<file path="config.mk">
export PLATFORM = asap7
export DESIGN_NAME = execution_muldiv_control
export DESIGN_NICKNAME = d
export VERILOG_FILES = /design/src/rtl/execution_muldiv_control_pkg.sv /design/src/rtl/execution_muldiv_step.sv /design/src/rtl/execution_muldiv_control.sv
export SDC_FILE = /design/constraint.sdc
export NUM_CORES = 1
export LEC_CHECK = 0
export BUFFER_PORTS_ARGS = -buffer_cell BUFx4_ASAP7_75t_R
export CELL_PAD_IN_SITES_DETAIL_PLACEMENT = 1
export CELL_PAD_IN_SITES_GLOBAL_PLACEMENT = 1
export CORE_ASPECT_RATIO = 0.9
export CORE_UTILIZATION = 30
export CORNER = TC
export DETAILED_ROUTE_END_ITERATION = 10
export GPL_TIMING_DRIVEN = 0
export PLACE_DENSITY = 0.52
export SLEW_MARGIN = 20
export SYNTH_ARGS = -nofsm -noshare
export SYNTH_HDL_FRONTEND = slang
export SYNTH_HIERARCHICAL = 1
export SYNTH_MINIMUM_KEEP_SIZE = 0
export SYNTH_SLANG_ARGS = --single-unit
</file>
<file path="constraint.sdc">
# times in ps, capacitances in fF
create_clock -name clk -period 1530 [get_ports clk]
set_input_delay 459 -clock clk [delete_from_list [all_inputs] [get_ports clk]]
set_output_delay 459 -clock clk [all_outputs]
set_load 5 [all_outputs]
</file>
<file path="src/rtl/execution_muldiv_control_pkg.sv">
// Shared definitions for the EX-stage multiply/divide sequencer: op codes,
// sequencer states and the iteration-counter width helper.
package execution_muldiv_control_pkg;

  localparam int unsigned MD_WIDTH = 32;

  typedef enum logic [1:0] {
    OP_MULTU = 2'b00,
    OP_MULT  = 2'b01,
    OP_DIVU  = 2'b10,
    OP_DIV   = 2'b11
  } md_op_e;

  typedef enum logic [1:0] {
    IDLE = 2'd0,
    RUN  = 2'd1,
    FIX  = 2'd2
  } md_state_e;

  function automatic int unsigned md_cnt_w(input int unsigned width);
    return (width > 1) ? $clog2(width) : 1;
  endfunction

endpackage

</file>
<file path="src/rtl/execution_muldiv_step.sv">
// One iteration of the sequencer datapath: a shift-add multiply step or a
// restoring divide step on the {acc_hi, acc_lo} working pair.
import execution_muldiv_control_pkg::*;

module execution_muldiv_step #(
  parameter int unsigned WIDTH = MD_WIDTH
) (
  input  logic             is_div_i,
  input  logic [WIDTH-1:0] acc_hi_i,
  input  logic [WIDTH-1:0] acc_lo_i,
  input  logic [WIDTH-1:0] operand_i,
  output logic [WIDTH-1:0] acc_hi_o,
  output logic [WIDTH-1:0] acc_lo_o
);

  logic [WIDTH:0]   sum;
  logic [WIDTH:0]   shifted;
  logic             fits;
  logic [WIDTH-1:0] rem_sub;

  // Multiply: acc_lo holds the unconsumed multiplier bits, product shifts right.
  assign sum = {1'b0, acc_hi_i} + (acc_lo_i[0] ? {1'b0, operand_i} : '0);

  // Divide: partial remainder always stays below the divisor, so the trial
  // difference fits in WIDTH bits whenever the subtraction succeeds.
  assign shifted = {acc_hi_i, acc_lo_i[WIDTH-1]};
  assign fits    = (shifted >= {1'b0, operand_i});
  assign rem_sub = shifted[WIDTH-1:0] - operand_i;

  always_comb begin
    acc_hi_o = acc_hi_i;
    acc_lo_o = acc_lo_i;
    if (is_div_i) begin
      acc_hi_o = fits ? rem_sub : shifted[WIDTH-1:0];
      acc_lo_o = {acc_lo_i[WIDTH-2:0], fits};
    end else begin
      acc_hi_o = sum[WIDTH:1];
      acc_lo_o = {sum[0], acc_lo_i[WIDTH-1:1]};
    end
  end

endmodule

</file>
<file path="src/rtl/execution_muldiv_control.sv">
// Multi-cycle MULT/MULTU/DIV/DIVU sequencer owning HI/LO; iterates on
// magnitudes one bit per clock and applies sign correction in FIX.
import execution_muldiv_control_pkg::*;

module execution_muldiv_control #(
  parameter int unsigned WIDTH = MD_WIDTH
) (
  input  logic             clk,
  input  logic             rst_n,
  input  logic             start,
  input  logic [1:0]       op,
  input  logic [WIDTH-1:0] rs_data,
  input  logic [WIDTH-1:0] rt_data,
  input  logic             mthi,
  input  logic             mtlo,
  output logic             busy,
  output logic             done,
  output logic [WIDTH-1:0] hi,
  output logic [WIDTH-1:0] lo
);

  localparam int unsigned CNT_W = md_cnt_w(WIDTH);
  localparam logic [CNT_W-1:0] CNT_LAST = CNT_W'(WIDTH - 1);

  md_state_e        state_q, state_d;
  md_op_e           op_q, op_d;
  logic [CNT_W-1:0] count_q, count_d;
  logic [WIDTH-1:0] acc_hi_q, acc_hi_d;
  logic [WIDTH-1:0] acc_lo_q, acc_lo_d;
  logic [WIDTH-1:0] operand_q, operand_d;
  logic             neg_res_q, neg_res_d;
  logic             rem_neg_q, rem_neg_d;
  logic             div_zero_q, div_zero_d;
  logic [WIDTH-1:0] hi_q, hi_d;
  logic [WIDTH-1:0] lo_q, lo_d;
  logic             done_q, done_d;

  logic             start_signed;
  logic             rs_neg, rt_neg;
  logic [WIDTH-1:0] rs_mag, rt_mag;
  logic             is_div, is_signed;
  logic [WIDTH-1:0] step_hi, step_lo;
  logic [2*WIDTH-1:0] prod, prod_fix;
  logic [WIDTH-1:0] quo_fix, rem_fix;

  assign start_signed = (md_op_e'(op) == OP_MULT) || (md_op_e'(op) == OP_DIV);
  assign rs_neg = start_signed & rs_data[WIDTH-1];
  assign rt_neg = start_signed & rt_data[WIDTH-1];
  assign rs_mag = rs_neg ? -rs_data : rs_data;
  assign rt_mag = rt_neg ? -rt_data : rt_data;

  assign is_div    = (op_q == OP_DIVU) || (op_q == OP_DIV);
  assign is_signed = (op_q == OP_MULT) || (op_q == OP_DIV);

  execution_muldiv_step #(.WIDTH(WIDTH)) u_step (
    .is_div_i  (is_div),
    .acc_hi_i  (acc_hi_q),
    .acc_lo_i  (acc_lo_q),
    .operand_i (operand_q),
    .acc_hi_o  (step_hi),
    .acc_lo_o  (step_lo)
  );

  assign prod     = {acc_hi_q, acc_lo_q};
  assign prod_fix = (is_signed && neg_res_q) ? -prod : prod;
  assign quo_fix  = (is_signed && neg_res_q) ? -acc_lo_q : acc_lo_q;
  assign rem_fix  = rem_neg_q ? -acc_hi_q : acc_hi_q;

  always_comb begin
    state_d    = state_q;
    op_d       = op_q;
    count_d    = count_q;
    acc_hi_d   = acc_hi_q;
    acc_lo_d   = acc_lo_q;
    operand_d  = operand_q;
    neg_res_d  = neg_res_q;
    rem_neg_d  = rem_neg_q;
    div_zero_d = div_zero_q;
    hi_d       = hi_q;
    lo_d       = lo_q;
    done_d     = 1'b0;
    case (state_q)
      IDLE: begin
        if (mthi) hi_d = rs_data;
        if (mtlo) lo_d = rs_data;
        if (start) begin
          op_d       = md_op_e'(op);
          acc_hi_d   = '0;
          acc_lo_d   = rs_mag;
          operand_d  = rt_mag;
          neg_res_d  = rs_neg ^ rt_neg;
          rem_neg_d  = rs_neg;
          div_zero_d = (rt_data == '0);
          count_d    = '0;
          state_d    = RUN;
        end
      end
      RUN: begin
        acc_hi_d = step_hi;
        acc_lo_d = step_lo;
        count_d  = count_q + 1'b1;
        if (count_q == CNT_LAST) state_d = FIX;
      end
      FIX: begin
        if (is_div) begin
          // Divide by zero leaves an all-ones quotient; keep it unsigned-looking.
          hi_d = rem_fix;
          lo_d = div_zero_q ? '1 : quo_fix;
        end else begin
          hi_d = prod_fix[2*WIDTH-1:WIDTH];
          lo_d = prod_fix[WIDTH-1:0];
        end
        done_d  = 1'b1;
        state_d = IDLE;
      end
      default: state_d = IDLE;
    endcase
  end

  always_ff @(posedge clk or negedge rst_n) begin
    if (!rst_n) begin
      state_q    <= IDLE;
      op_q       <= OP_MULTU;
      count_q    <= '0;
      acc_hi_q   <= '0;
      acc_lo_q   <= '0;
      operand_q  <= '0;
      neg_res_q  <= 1'b0;
      rem_neg_q  <= 1'b0;
      div_zero_q <= 1'b0;
      hi_q       <= '0;
      lo_q       <= '0;
      done_q     <= 1'b0;
    end else begin
      state_q    <= state_d;
      op_q       <= op_d;
      count_q    <= count_d;
      acc_hi_q   <= acc_hi_d;
      acc_lo_q   <= acc_lo_d;
      operand_q  <= operand_d;
      neg_res_q  <= neg_res_d;
      rem_neg_q  <= rem_neg_d;
      div_zero_q <= div_zero_d;
      hi_q       <= hi_d;
      lo_q       <= lo_d;
      done_q     <= done_d;
    end
  end

  assign busy = (state_q != IDLE);
  assign done = done_q;
  assign hi   = hi_q;
  assign lo   = lo_q;

endmodule

</file>
### Yosys cells after proc, flatten, opt, wreduce, memory -nomap -nowiden

Index checks and enable logic that the tools add are counted.

* output and inout bits: 66
* register bits: 173
* word-level logic and storage cells: 76

* order comparisons: 1
* reduce and logical (&&, ||, !) cells: 14
* eq/ne operators: 12
* multiplexer cells: 26
* $add $sub $neg: 8
* bitwise operators: 3

Operators by type and width (number)
* 2-to-1 mux 32 bit: 15
* case mux 32 bit (2 select lines): 4
* negation 32 bit: 4
* 2-to-1 mux 64 bit: 1
* negation 64 bit: 1
* adder 32 x 33 -> 33 bit: 1
* greater-or-equal comparator 33 x 32 -> 1 bit: 1
* zero test 32 bit: 1
* subtractor 32 bit: 1
* case mux 5 bit (2 select lines): 1
* AND reduction 2 bit: 5
* == test 2 bit (second input constant): 4
* inequality test 2 bit (second input constant): 4
* == test 2 x 1 -> 1 bit (second input constant): 3
* nonzero test 2 bit: 3
* adder 5 x 1 -> 5 bit (second input constant): 1
* == test 5 bit (second input constant): 1
* 2-to-1 mux 5 bit: 1
* 2-to-1 mux 2 bit: 2
* case mux 2 bit (2 select lines): 1
* logical OR 1 bit: 3
* AND 1 bit: 2
* zero test 2 bit: 1
* logical AND 1 bit: 1
* other kinds (2): 2

### Depth between registers and ports, before layout

Gate-level depths: netlist of the first run.

* depth after elaboration: 7
* mapped depth: 21
* mapped depth without buffers: 15

### Modules after synthesis

The synthesis of the first run kept the hierarchy.

Modules (own cells, without submodules)
* execution_muldiv_control: cells an instance 1282, times used 1, seq. area each 65.581 µm², area an instance 176.228 µm²
* execution_muldiv_step: cells an instance 942, times used 1, seq. area each 0.000 µm², area an instance 100.456 µm²

### Worst setup path after synthesis of the first run

No wires, ideal clock.

* path kind: input-to-reg
* start: in rt_data[4]
* end: reg operand_q[22]
* data arrival time: 706.2 ps
* path buffers: 1
* stages: 7
* data required time: 1511.2 ps
* slack: 805.0 ps
* cell sequence: OR5x1 BUFx3 OR4x1 OR4x1 OA21x2 XOR2x2 OA21x2

* cells in the longest elaborated chain, start to end: 2

Ends and longest elaborated chain
* start, declared: RTL line execution_muldiv_control.sv:13 `input logic [WIDTH-1:0] rt_data,`
* negation 32 bit: RTL line execution_muldiv_control.sv:50 `assign rt_mag = rt_neg ? -rt_data : rt_data;`
* 2-to-1 mux 32 bit: RTL line execution_muldiv_control.sv:50
* end signal, assigned: RTL line execution_muldiv_control.sv:140 `operand_q <= operand_d;`
* end, declared: RTL line execution_muldiv_control.sv:30 `logic [WIDTH-1:0] operand_q, operand_d;`

Every way passes these cells.
A chain may end at the register's enable or synchronous reset.

### Worst setup path after layout of the first run

* start: reg acc_lo_q[0]
* end: reg acc_hi_q[29]

* cells in the longest elaborated chain, start to end: 4

Ends and longest elaborated chain
* start, declared: RTL line execution_muldiv_control.sv:29 `logic [WIDTH-1:0] acc_lo_q, acc_lo_d;`
* start signal, assigned: RTL line execution_muldiv_control.sv:139 `acc_lo_q <= acc_lo_d;`
* 2-to-1 mux 32 bit: RTL line execution_muldiv_step.sv:22 `assign sum = {1'b0, acc_hi_i} + (acc_lo_i[0] ? {1'b0, operand_i} : '0);`
* adder 32 x 33 -> 33 bit: RTL line execution_muldiv_step.sv:22
* 2-to-1 mux 32 bit: RTL line execution_muldiv_step.sv:33 `if (is_div_i) begin`
* named net step_hi[29]: RTL line execution_muldiv_control.sv:42 `logic [WIDTH-1:0] step_hi, step_lo;`
* case mux 32 bit (2 select lines): RTL line execution_muldiv_control.sv:82 `case (state_q)`
* end signal, assigned: RTL line execution_muldiv_control.sv:138 `acc_hi_q <= acc_hi_d;`
* end, declared: RTL line execution_muldiv_control.sv:28 `logic [WIDTH-1:0] acc_hi_q, acc_hi_d;`

The timed path passes the listed nets, and every way through them passes these cells.

==> impl_metrics.yaml, run 1 <==
status:
  outcome: "finished clean"
finish:
  num_antenna_cells: 0
  drive_above_1_share_pct: 42.7
  syn_to_final_growth_pct: 13.7
  final_area_um2: 315
  nets: 2625
  fin_cells: 2831
clock_tree:
  path_clk_slew_ps: 15
  postCtsSetupRepairBufs: 0
  root_buffer: "BUFx8"
  cts_tree: "built"
  clkLatencyLatePin_ps: 93
  htree_levels: 4
  hold_buffers: 0
  cts_buffer_depth: 2
  ctsResizeCount: 0
  cts_made_buffers: 17
  cts_sinks: 173
grt:
  grt.overflow.total: 0
  track_usage_pct: 12.3
  grt_pass1_wl_mm: 15.2
  grt_pass1_vias: 21180
  grt_max_degree: 58
timing:
  rsz0062_at_grt: "no"
  hold_violations: 0
  finalCritPeriodShare_pct: 56.7
  slew_viol_final: 0
  fin_skew_ps: 16.2
  fin_tns_setup_ps: 0
  relSlewSlack_pct: 55.1
  tightest_slew_ps: 144
  setup_violations: 0
  fmaxAchievable_mhz: 1150
  fin_crit_ps: 868
logic_synthesis:
  yosys.cell_count.top_type: "AO21x1"
  synth_top_cells_by_count: "233 x AO21x1, 232 x INVx1, 201 x AND2x2"
  syn_avg_cell_area_um2: 0.124
  synth_top_area_share_pct: 23.7
  yosysWarnings: 33
  synth_cell_types: 46
  yosysTopAreaCell: "DFFASRHQNx1"
  synth-seq-cells: 173
  yosysSeqAreaShare_pct: 23.7
  syn_area_um2: 277
  async_reset_ff_share_pct: 100
  syn_inst: 2224
  ys_top_cells_by_area: "DFFASRHQNx1 24%, XNOR2x2 11%, AO21x1 7.4%, AND2x2 6.4%, OA21x2 4.9%"
  synthFlopType: "DFFASRHQNx1"
critical_path:
  cp.required_ps: 1603
  endpoint_kind: "register"
  cp_data_arrival_time_ps: 941
  cp_max_fo: 10
  critPathKind: "reg2reg"
  critPathLaunchType: "register"
power:
  peakVddDrop_v: 0.00138
  pwr_density_cell_nw_per_um2: 6200
  power.leakage_uw: 0.237
floorplan:
  fp.dieW_um: 34.0
  die_h_um: 30.8
  pin_count: 137
  num_rows: 106
  initial_utilization_pct: 30.2
  die_area_um2: 1050
  core_um2: 915
drt:
  top_layer: "M6"
  wl_m3_mm: 5.12
  avgRoutedWirePerCell_um: 3.90
  vias_per_cell: 8.67
  drtPass1Iterations: 4
  vias: 24553
  wl_m4_um: 917
  drtIter0Drc: 560
  wl_mm: 11.1
  m2Wirelength_mm: 4.86
  route.detailed.drc: 0
  ant_nets: 0
place:
  placed_cells: 2799
  hpwlAfterDp_mm: 8.95
  io_buffers: 134
  dpl_cell_area_um2: 307
  place_congestion: 0.627
run:
  maxCapViolations: 0
min_path:
  holdCritPathClass: "reg2reg"
==> metrics by stage <==
| step | total power [µW] | hold slack (ps) | util (%) | setup WS, ps |
|---|---|---|---|---|
| final | 1950 | 56.7 | 34.4 | 662 |
| after global routing | 2020 | 59.0 | 34.4 | 621 |
| after CTS | 1950 | 57.1 | 34.4 | 659 |
| after detailed placement | 1790 | 57.5 | 33.6 | 672 |
| after global placement | 1790 | 57.2 | 33.4 | 673 |
| after floorplan | 1500 | 55.3 | - | 805 |
==> routing by layer <==
layer | vias up | global-route usage (%)
M7 | - | 0
M4 | 140 | 3.56
M6 | 0 | 0
M1 | 8427 | -
M2 | 14666 | 31.2
M5 | 4 | 1.69
M3 | 1316 | 23.6
==> registers in the layout, summed over array words and instances, names as in the netlist <==
signal / flops
acc_hi_q: 32
acc_lo_q: 32
count_q: 5
div_zero_q: 1
done: 1
hi: 32
lo: 32
neg_res_q: 1
op_q: 2
operand_q: 32
rem_neg_q: 1
state_q: 2
==> worst max-delay path: stages, from the launching register on <==
cell and delay, ps:
DFFASRHQNx1 61, BUFx6f 26, INVx1 16, BUFx3 33
BUFx2 48, BUFx2 52, BUFx2 50, BUFx2 52
BUFx2 58, NAND2x1 22, FAx1 48, MAJx2 36
AO222x2 28, AO32x1 30, AO22x1 37, AO31x2 39
AOI211x1 28, OAI21x1 31, AO21x1 27, XNOR2x2 36
AO221x1 29, AO32x1 32
==> final timing paths <==
| kind | from | endpoint | slack [ps] | depth (start not counted) |
|---|---|---|---|---|
| max | acc_lo_q[0]$_DFFE_PN0P_ | acc_hi_q[29]$_DFFE_PN0P_ | 662 | 21 |
| max in group asynchronous | rst_n | operand_q[21]$_DFFE_PN0P_ | 1002 | 3 |
| min in group asynchronous | rst_n | lo[11]$_DFFE_PN0P_ | 364 | 1 |
| min reg2reg | lo[4]$_DFFE_PN0P_ | lo[4]$_DFFE_PN0P_ | 57 | 1 |
| min | lo[4]$_DFFE_PN0P_ | lo[4]$_DFFE_PN0P_ | 57 | 1 |
| max reg2reg | acc_lo_q[0]$_DFFE_PN0P_ | acc_hi_q[29]$_DFFE_PN0P_ | 662 | 21 |
==> placed cells by master (no fill, tap or decap), drive strengths merged, types with 48 or more instances in the layout <==
cell,n
AND2,201
AND3,94
AND4,91
AO21,236
AO32,76
BUF,316
DFFASRHQN,173
INV,242
NAND2,66
OA21,134
OR2,57
OR3,78
TIEHI,173
XNOR2,189
XOR2,48
==> cell families after synthesis <==
logic type / count (synthesis) / synth area share (%)
adder cells (fa/ha/maj): 46 / 2.23
buffers and inverters: 391 / 8.13
AO/OA/AOI/OAI: 683 / 28.8
other: 1 / 0.0158
XOR/XNOR: 237 / 13.8
AND/OR/NAND/NOR: 693 / 23.3
flip-flops: 173 / 23.7
==> layout make-up <==
class | instances | area [µm²]
fillers | 5457 | 600
multi-input cells | 1659 | 189
flip-flops and latches | 173 | 65.6
repair buffers | 137 | 15.0
plain buffers | 159 | 12.3
inverters | 232 | 10.1
well taps | 266 | 7.76
tie cells | 173 | 7.57
clock buffers | 20 | 5.89
clock inverters | 12 | 1.66
==> report_power, final <==
part	total, µW	leakage (µW)	switching, µW	internal [µW]
logic	1510	0.196	774	736
registers	288	0.0300	60.0	228
clock network	152	0.0108	65.9	86.5
total	1950	0.237	900	1050
No activity file was read; power rests on OpenSTA's default activity.
==> run 2, diff against run 1 <==
--- a/config.mk
+++ b/config.mk
@@ -13,7 +13,7 @@
 export CORNER = TC
 export DETAILED_ROUTE_END_ITERATION = 10
 export GPL_TIMING_DRIVEN = 0
-export PLACE_DENSITY = 0.52
+export PLACE_DENSITY = 0.54
 export SLEW_MARGIN = 20
 export SYNTH_ARGS = -nofsm -noshare
 export SYNTH_HDL_FRONTEND = slang
==> constraint.sdc (replaced) <==
# times in ps, capacitances in fF
create_clock -name clk -period 759 [get_ports clk]
set_input_delay 227.7 -clock clk [delete_from_list [all_inputs] [get_ports clk]]
set_output_delay 227.7 -clock clk [all_outputs]
set_load 5 [all_outputs]
==> impl_metrics.yaml, run 2 (synthesis results as in run 1) <==
status:
  outcome: "finished clean"
critical_path:
  timing.rr.end: "acc_hi_q[29]$_DFFE_PN0P_"
  reg2reg_from: "acc_lo_q[0]$_DFFE_PN0P_"
  endpoint_kind: "register"
  cp_data_arrival_time_ps: 801
  critPathLaunchType: "register"
  cp_max_fo: 19
  worstSetupStartpoint: "acc_lo_q[0]$_DFFE_PN0P_"
  cp.required_ps: 832
  crit_path_end: "acc_hi_q[29]$_DFFE_PN0P_"
  rrSetupSlack_ps: 31
  critPathKind: "reg2reg"
  r2r_cells: 19
drt:
  vias: 24474
  route.detailed.drc: 0
  wl_mm: 10.7
  drtPass1Iterations: 4
  avgRoutedWirePerCell_um: 3.79
  ant_nets: 0
  vias_per_cell: 8.65
  drtIter0Drc: 564
floorplan:
  core_um2: 915
  initial_utilization_pct: 30.2
  die_h_um: 30.8
  die_area_um2: 1050
  fp.dieW_um: 34.0
  pin_count: 137
  num_rows: 106
timing:
  hold_violations: 0
  slew_viol_final: 0
  relSlewSlack_pct: 44.6
  fin_tns_setup_ps: 0
  worst_slack_ps: 30.8
  fmaxAchievable_mhz: 1370
  setup_violations: 0
  holdWs_ps: 56.5
  rsz0062_at_grt: "no"
  finalCritPeriodShare_pct: 95.9
  fin_skew_ps: 10.8
  fin_crit_ps: 728
  tightest_slew_ps: 177
clock_tree:
  path_clk_slew_ps: 14
  cts_buffer_depth: 2
  htree_levels: 4
  clkLatencyLatePin_ps: 88
  root_buffer: "BUFx8"
  postCtsSetupRepairBufs: 0
  cts_tree: "built"
  hold_buffers: 0
  cts_made_buffers: 17
  cts_sinks: 173
power:
  total_power_uw: 3910
  peakVddDrop_v: 0.00325
  power.leakage_uw: 0.235
  pwr_density_cell_nw_per_um2: 12500
finish:
  fin_cells: 2828
  num_antenna_cells: 0
  mostFrequentLayoutCell: "AO21x1"
  nFillCells: 5421
  drive_above_1_share_pct: 42.6
  syn_to_final_growth_pct: 13.4
  nets: 2622
  final_cell_mix: "233 x AO21x1, 232 x INVx1, 201 x AND2x2"
place:
  io_buffers: 134
  place_congestion: 0.659
  hpwlAfterDp_mm: 8.80
  place_ws_ps: -87.2
  placed_cells: 2798
run:
  maxCapViolations: 0
min_path:
  holdCritPathClass: "reg2reg"
  hp-start: "lo[7]$_DFFE_PN0P_"
grt:
  grt_pass1_wl_mm: 14.8
  grt_pass1_vias: 21246
  grt_max_degree: 77
  grt.overflow.total: 0
  track_usage_pct: 11.9
## run 2: metrics by stage
step | util (%) | cell area [µm²]
after floorplan | - | 284
after global placement | 33.4 | 306
after detailed placement | 33.5 | 307
after CTS | 34.3 | 314
after global routing | 34.3 | 314
final | 34.3 | 314
## run 2: how the worst min path moves through the flow
stage,to,slack (ps),cells past startpoint
floorplan,lo[10]$_DFFE_PN0P_,55,1
global placement,lo[2]$_DFFE_PN0P_,57,1
detailed placement,lo[7]$_DFFE_PN0P_,57,1
CTS,lo[7]$_DFFE_PN0P_,57,1
global route,lo[7]$_DFFE_PN0P_,58,1
finish,lo[7]$_DFFE_PN0P_,56,1
## run 2: final cells by class
type                       instances  area (µm²)  share of cell area, %
multi-input combinational       1659         189                   60.1
sequential                       173        65.6                   20.9
timing repair buffer             136        14.6                   4.66
buffer                           157        12.3                   3.91
inverter                         232        10.1                   3.23
tap                              266        7.76                   2.47
tie                              173        7.57                   2.41
clock buffer                      18        5.51                   1.76
clock inverter                    14        1.76                  0.562
## run 2: metal layers
layer,vias to the layer above,GRT usage [%],wire [µm]
M1,8423,-,-
M2,14494,30.4,4660
M3,1390,22.8,4930
M4,165,3.44,956
M5,2,1.71,176
M6,0,0,3
M7,-,0,0
## run 2: worst max-delay path, cell delays in order (launching register included)
cell and delay, ps:
DFFASRHQNx1 60, BUFx6f 25, INVx1 15, BUFx3 33, BUFx3 48, BUFx3 41
BUFx4f 43, NAND2x1 20, FAx1 49, MAJx2 36, AO222x2 27, AO32x1 32
AO22x1 37, AO31x2 39, AOI211x1 30, OAI21x1 32, AO21x1 27, XNOR2x2 36
AO221x1 29, AO32x1 33
## run 2: what timing repair did
item                                    in CTS  in global routing
gates cloned                                 0                  0
endpoints found under the setup margin      12                  3
resized for setup                            3                  1
pin swaps                                    0                  0
## run 2: power breakdown
part,internal [µW],switching (µW),total [µW]
registers,461,120,580
clock network,165,133,298
logic,1480,1550,3040
total,2110,1800,3910
==> run 3, diff against run 2 <==
--- a/config.mk
+++ b/config.mk
@@ -5,15 +5,15 @@
 export SDC_FILE = /design/constraint.sdc
 export NUM_CORES = 1
 export LEC_CHECK = 0
-export BUFFER_PORTS_ARGS = -buffer_cell BUFx4_ASAP7_75t_R
 export CELL_PAD_IN_SITES_DETAIL_PLACEMENT = 1
 export CELL_PAD_IN_SITES_GLOBAL_PLACEMENT = 1
 export CORE_ASPECT_RATIO = 0.9
 export CORE_UTILIZATION = 30
 export CORNER = TC
 export DETAILED_ROUTE_END_ITERATION = 10
+export DONT_BUFFER_PORTS = 1
 export GPL_TIMING_DRIVEN = 0
-export PLACE_DENSITY = 0.54
+export PLACE_DENSITY = 0.55
 export SLEW_MARGIN = 20
 export SYNTH_ARGS = -nofsm -noshare
 export SYNTH_HDL_FRONTEND = slang
==> impl_metrics.yaml, run 3 (synthesis results as in run 1) <==
status:
  outcome: "finished clean"
timing:
  fin_skew_ps: 26.6
  tightest_slew_ps: 195
  hold_violations: 0
  slew_viol_final: 0
  holdWs_ps: 56.3
  fmaxAchievable_mhz: 1370
  relSlewSlack_pct: 38.9
  fin_crit_ps: 732
  finalCritPeriodShare_pct: 96.4
  worst_slack_ps: 27.0
  rsz0062_at_grt: "no"
  setup_violations: 0
grt:
  grt_max_degree: 174
  grt.overflow.total: 0
  grt_pass1_wl_mm: 14.2
  grt_pass1_vias: 20354
  track_usage_pct: 11.5
finish:
  final_cell_mix: "233 x AO21x1, 232 x INVx1, 201 x AND2x2"
  mostFrequentLayoutCell: "AO21x1"
  nets: 2488
  num_antenna_cells: 0
  drive_above_1_share_pct: 39.4
  syn_to_final_growth_pct: 8.26
critical_path:
  cp_max_fo: 19
  cp_data_arrival_time_ps: 800
  endpoint_kind: "register"
  cp.required_ps: 827
  critPathKind: "reg2reg"
  rrSetupSlack_ps: 27
  critPathLaunchType: "register"
  reg2reg_from: "acc_lo_q[0]$_DFFE_PN0P_"
  worstSetupStartpoint: "acc_lo_q[0]$_DFFE_PN0P_"
  r2r_cells: 19
  timing.rr.end: "acc_hi_q[17]$_DFFE_PN0P_"
floorplan:
  core_um2: 915
  die_area_um2: 1050
  die_h_um: 30.8
  num_rows: 106
  pin_count: 137
  fp.dieW_um: 34.0
  initial_utilization_pct: 30.2
place:
  place_congestion: 0.611
  io_buffers: 0
  place_ws_ps: -47.6
  hpwlAfterDp_mm: 8.44
min_path:
  holdCritPathClass: "reg2reg"
  whs_endpoint: "lo[7]$_DFFE_PN0P_"
  hp-start: "lo[7]$_DFFE_PN0P_"
  hold_path_depth: 1
run:
  maxCapViolations: 0
drt:
  vias_per_cell: 8.76
  wl_mm: 10.3
  drtPass1Iterations: 4
  ant_nets: 0
  avgRoutedWirePerCell_um: 3.84
  route.detailed.drc: 0
  vias: 23602
  drtIter0Drc: 594
clock_tree:
  clkLatencyLatePin_ps: 98
  root_buffer: "BUFx8"
  hold_buffers: 0
  path_clk_slew_ps: 15
  cts_buffer_depth: 2
  htree_levels: 4
  cts_made_buffers: 17
  cts_tree: "built"
  cts_sinks: 173
power:
  pwr_density_cell_nw_per_um2: 12700
  power.leakage_uw: 0.218
  peakVddDrop_v: 0.00292
run 3: cell type report:
cell class	instances	area [µm²]
fill	5253	615
multi-input combinational	1659	189
sequential	173	65.6
buffer	157	12.2
inverter	232	10.1
tap	266	7.76
tie	173	7.57
clock buffer	21	5.93
clock inverter	10	1.21
timing repair buffer	2	0.525
run 3: worst max path at each step:
stage / endpoint / cells after the start
global route: acc_hi_q[31]$_DFFE_PN0P_ / 19
finish: acc_hi_q[17]$_DFFE_PN0P_ / 19
detailed placement: acc_hi_q[31]$_DFFE_PN0P_ / 21
floorplan: acc_hi_q[31]$_DFFE_PN0P_ / 21
CTS: acc_hi_q[29]$_DFFE_PN0P_ / 19
global placement: acc_hi_q[31]$_DFFE_PN0P_ / 21
run 3: per-layer routing:
| metal | global-route usage [%] | wire [µm] |
|---|---|---|
| M7 | 0 | 0 |
| M2 | 28.4 | 4380 |
| M6 | 0 | 0 |
| M3 | 22.7 | 4900 |
| M4 | 2.82 | 818 |
| M5 | 1.97 | 231 |
run 3: timing repair:
action,CTS,global route
pin swaps,1,0
endpoints found under the setup margin,10,4
resized for setup,2,1
setup buffers,1,0
run 3: stage by stage:
step	cell area [µm²]	power (µW)	util [%]	std cells	TNS [ps]
floorplan	284	3020	-	2396	0
global placement	292	3470	31.9	2662	-245
detailed placement	292	3480	31.9	2662	-269
CTS	299	3790	32.7	2692	0
global route	300	3930	32.7	2693	0
finish	300	3800	32.7	2693	0
run 3: power by group:
| group | switching [µW] | internal (µW) | leakage (µW) |
|---|---|---|---|
| sequential | 116 | 460 | 0.0300 |
| clock | 130 | 173 | 0.0105 |
| combinational | 1520 | 1410 | 0.177 |
run 3: worst max-delay path, cell delays in order (launching register included):
cell,delay [ps]
DFFASRHQNx1,58
BUFx6f,23
INVx1,17
BUFx3,33
BUFx3,39
BUFx2,47
BUFx4f,40
NAND2x1,26
FAx1,42
MAJx2,39
AO222x2,43
AO32x1,38
AO22x1,40
AO31x2,33
AO21x1,35
AO21x1,27
XNOR2x2,30
NOR2x1,11
OR3x1,33
AO32x1,32
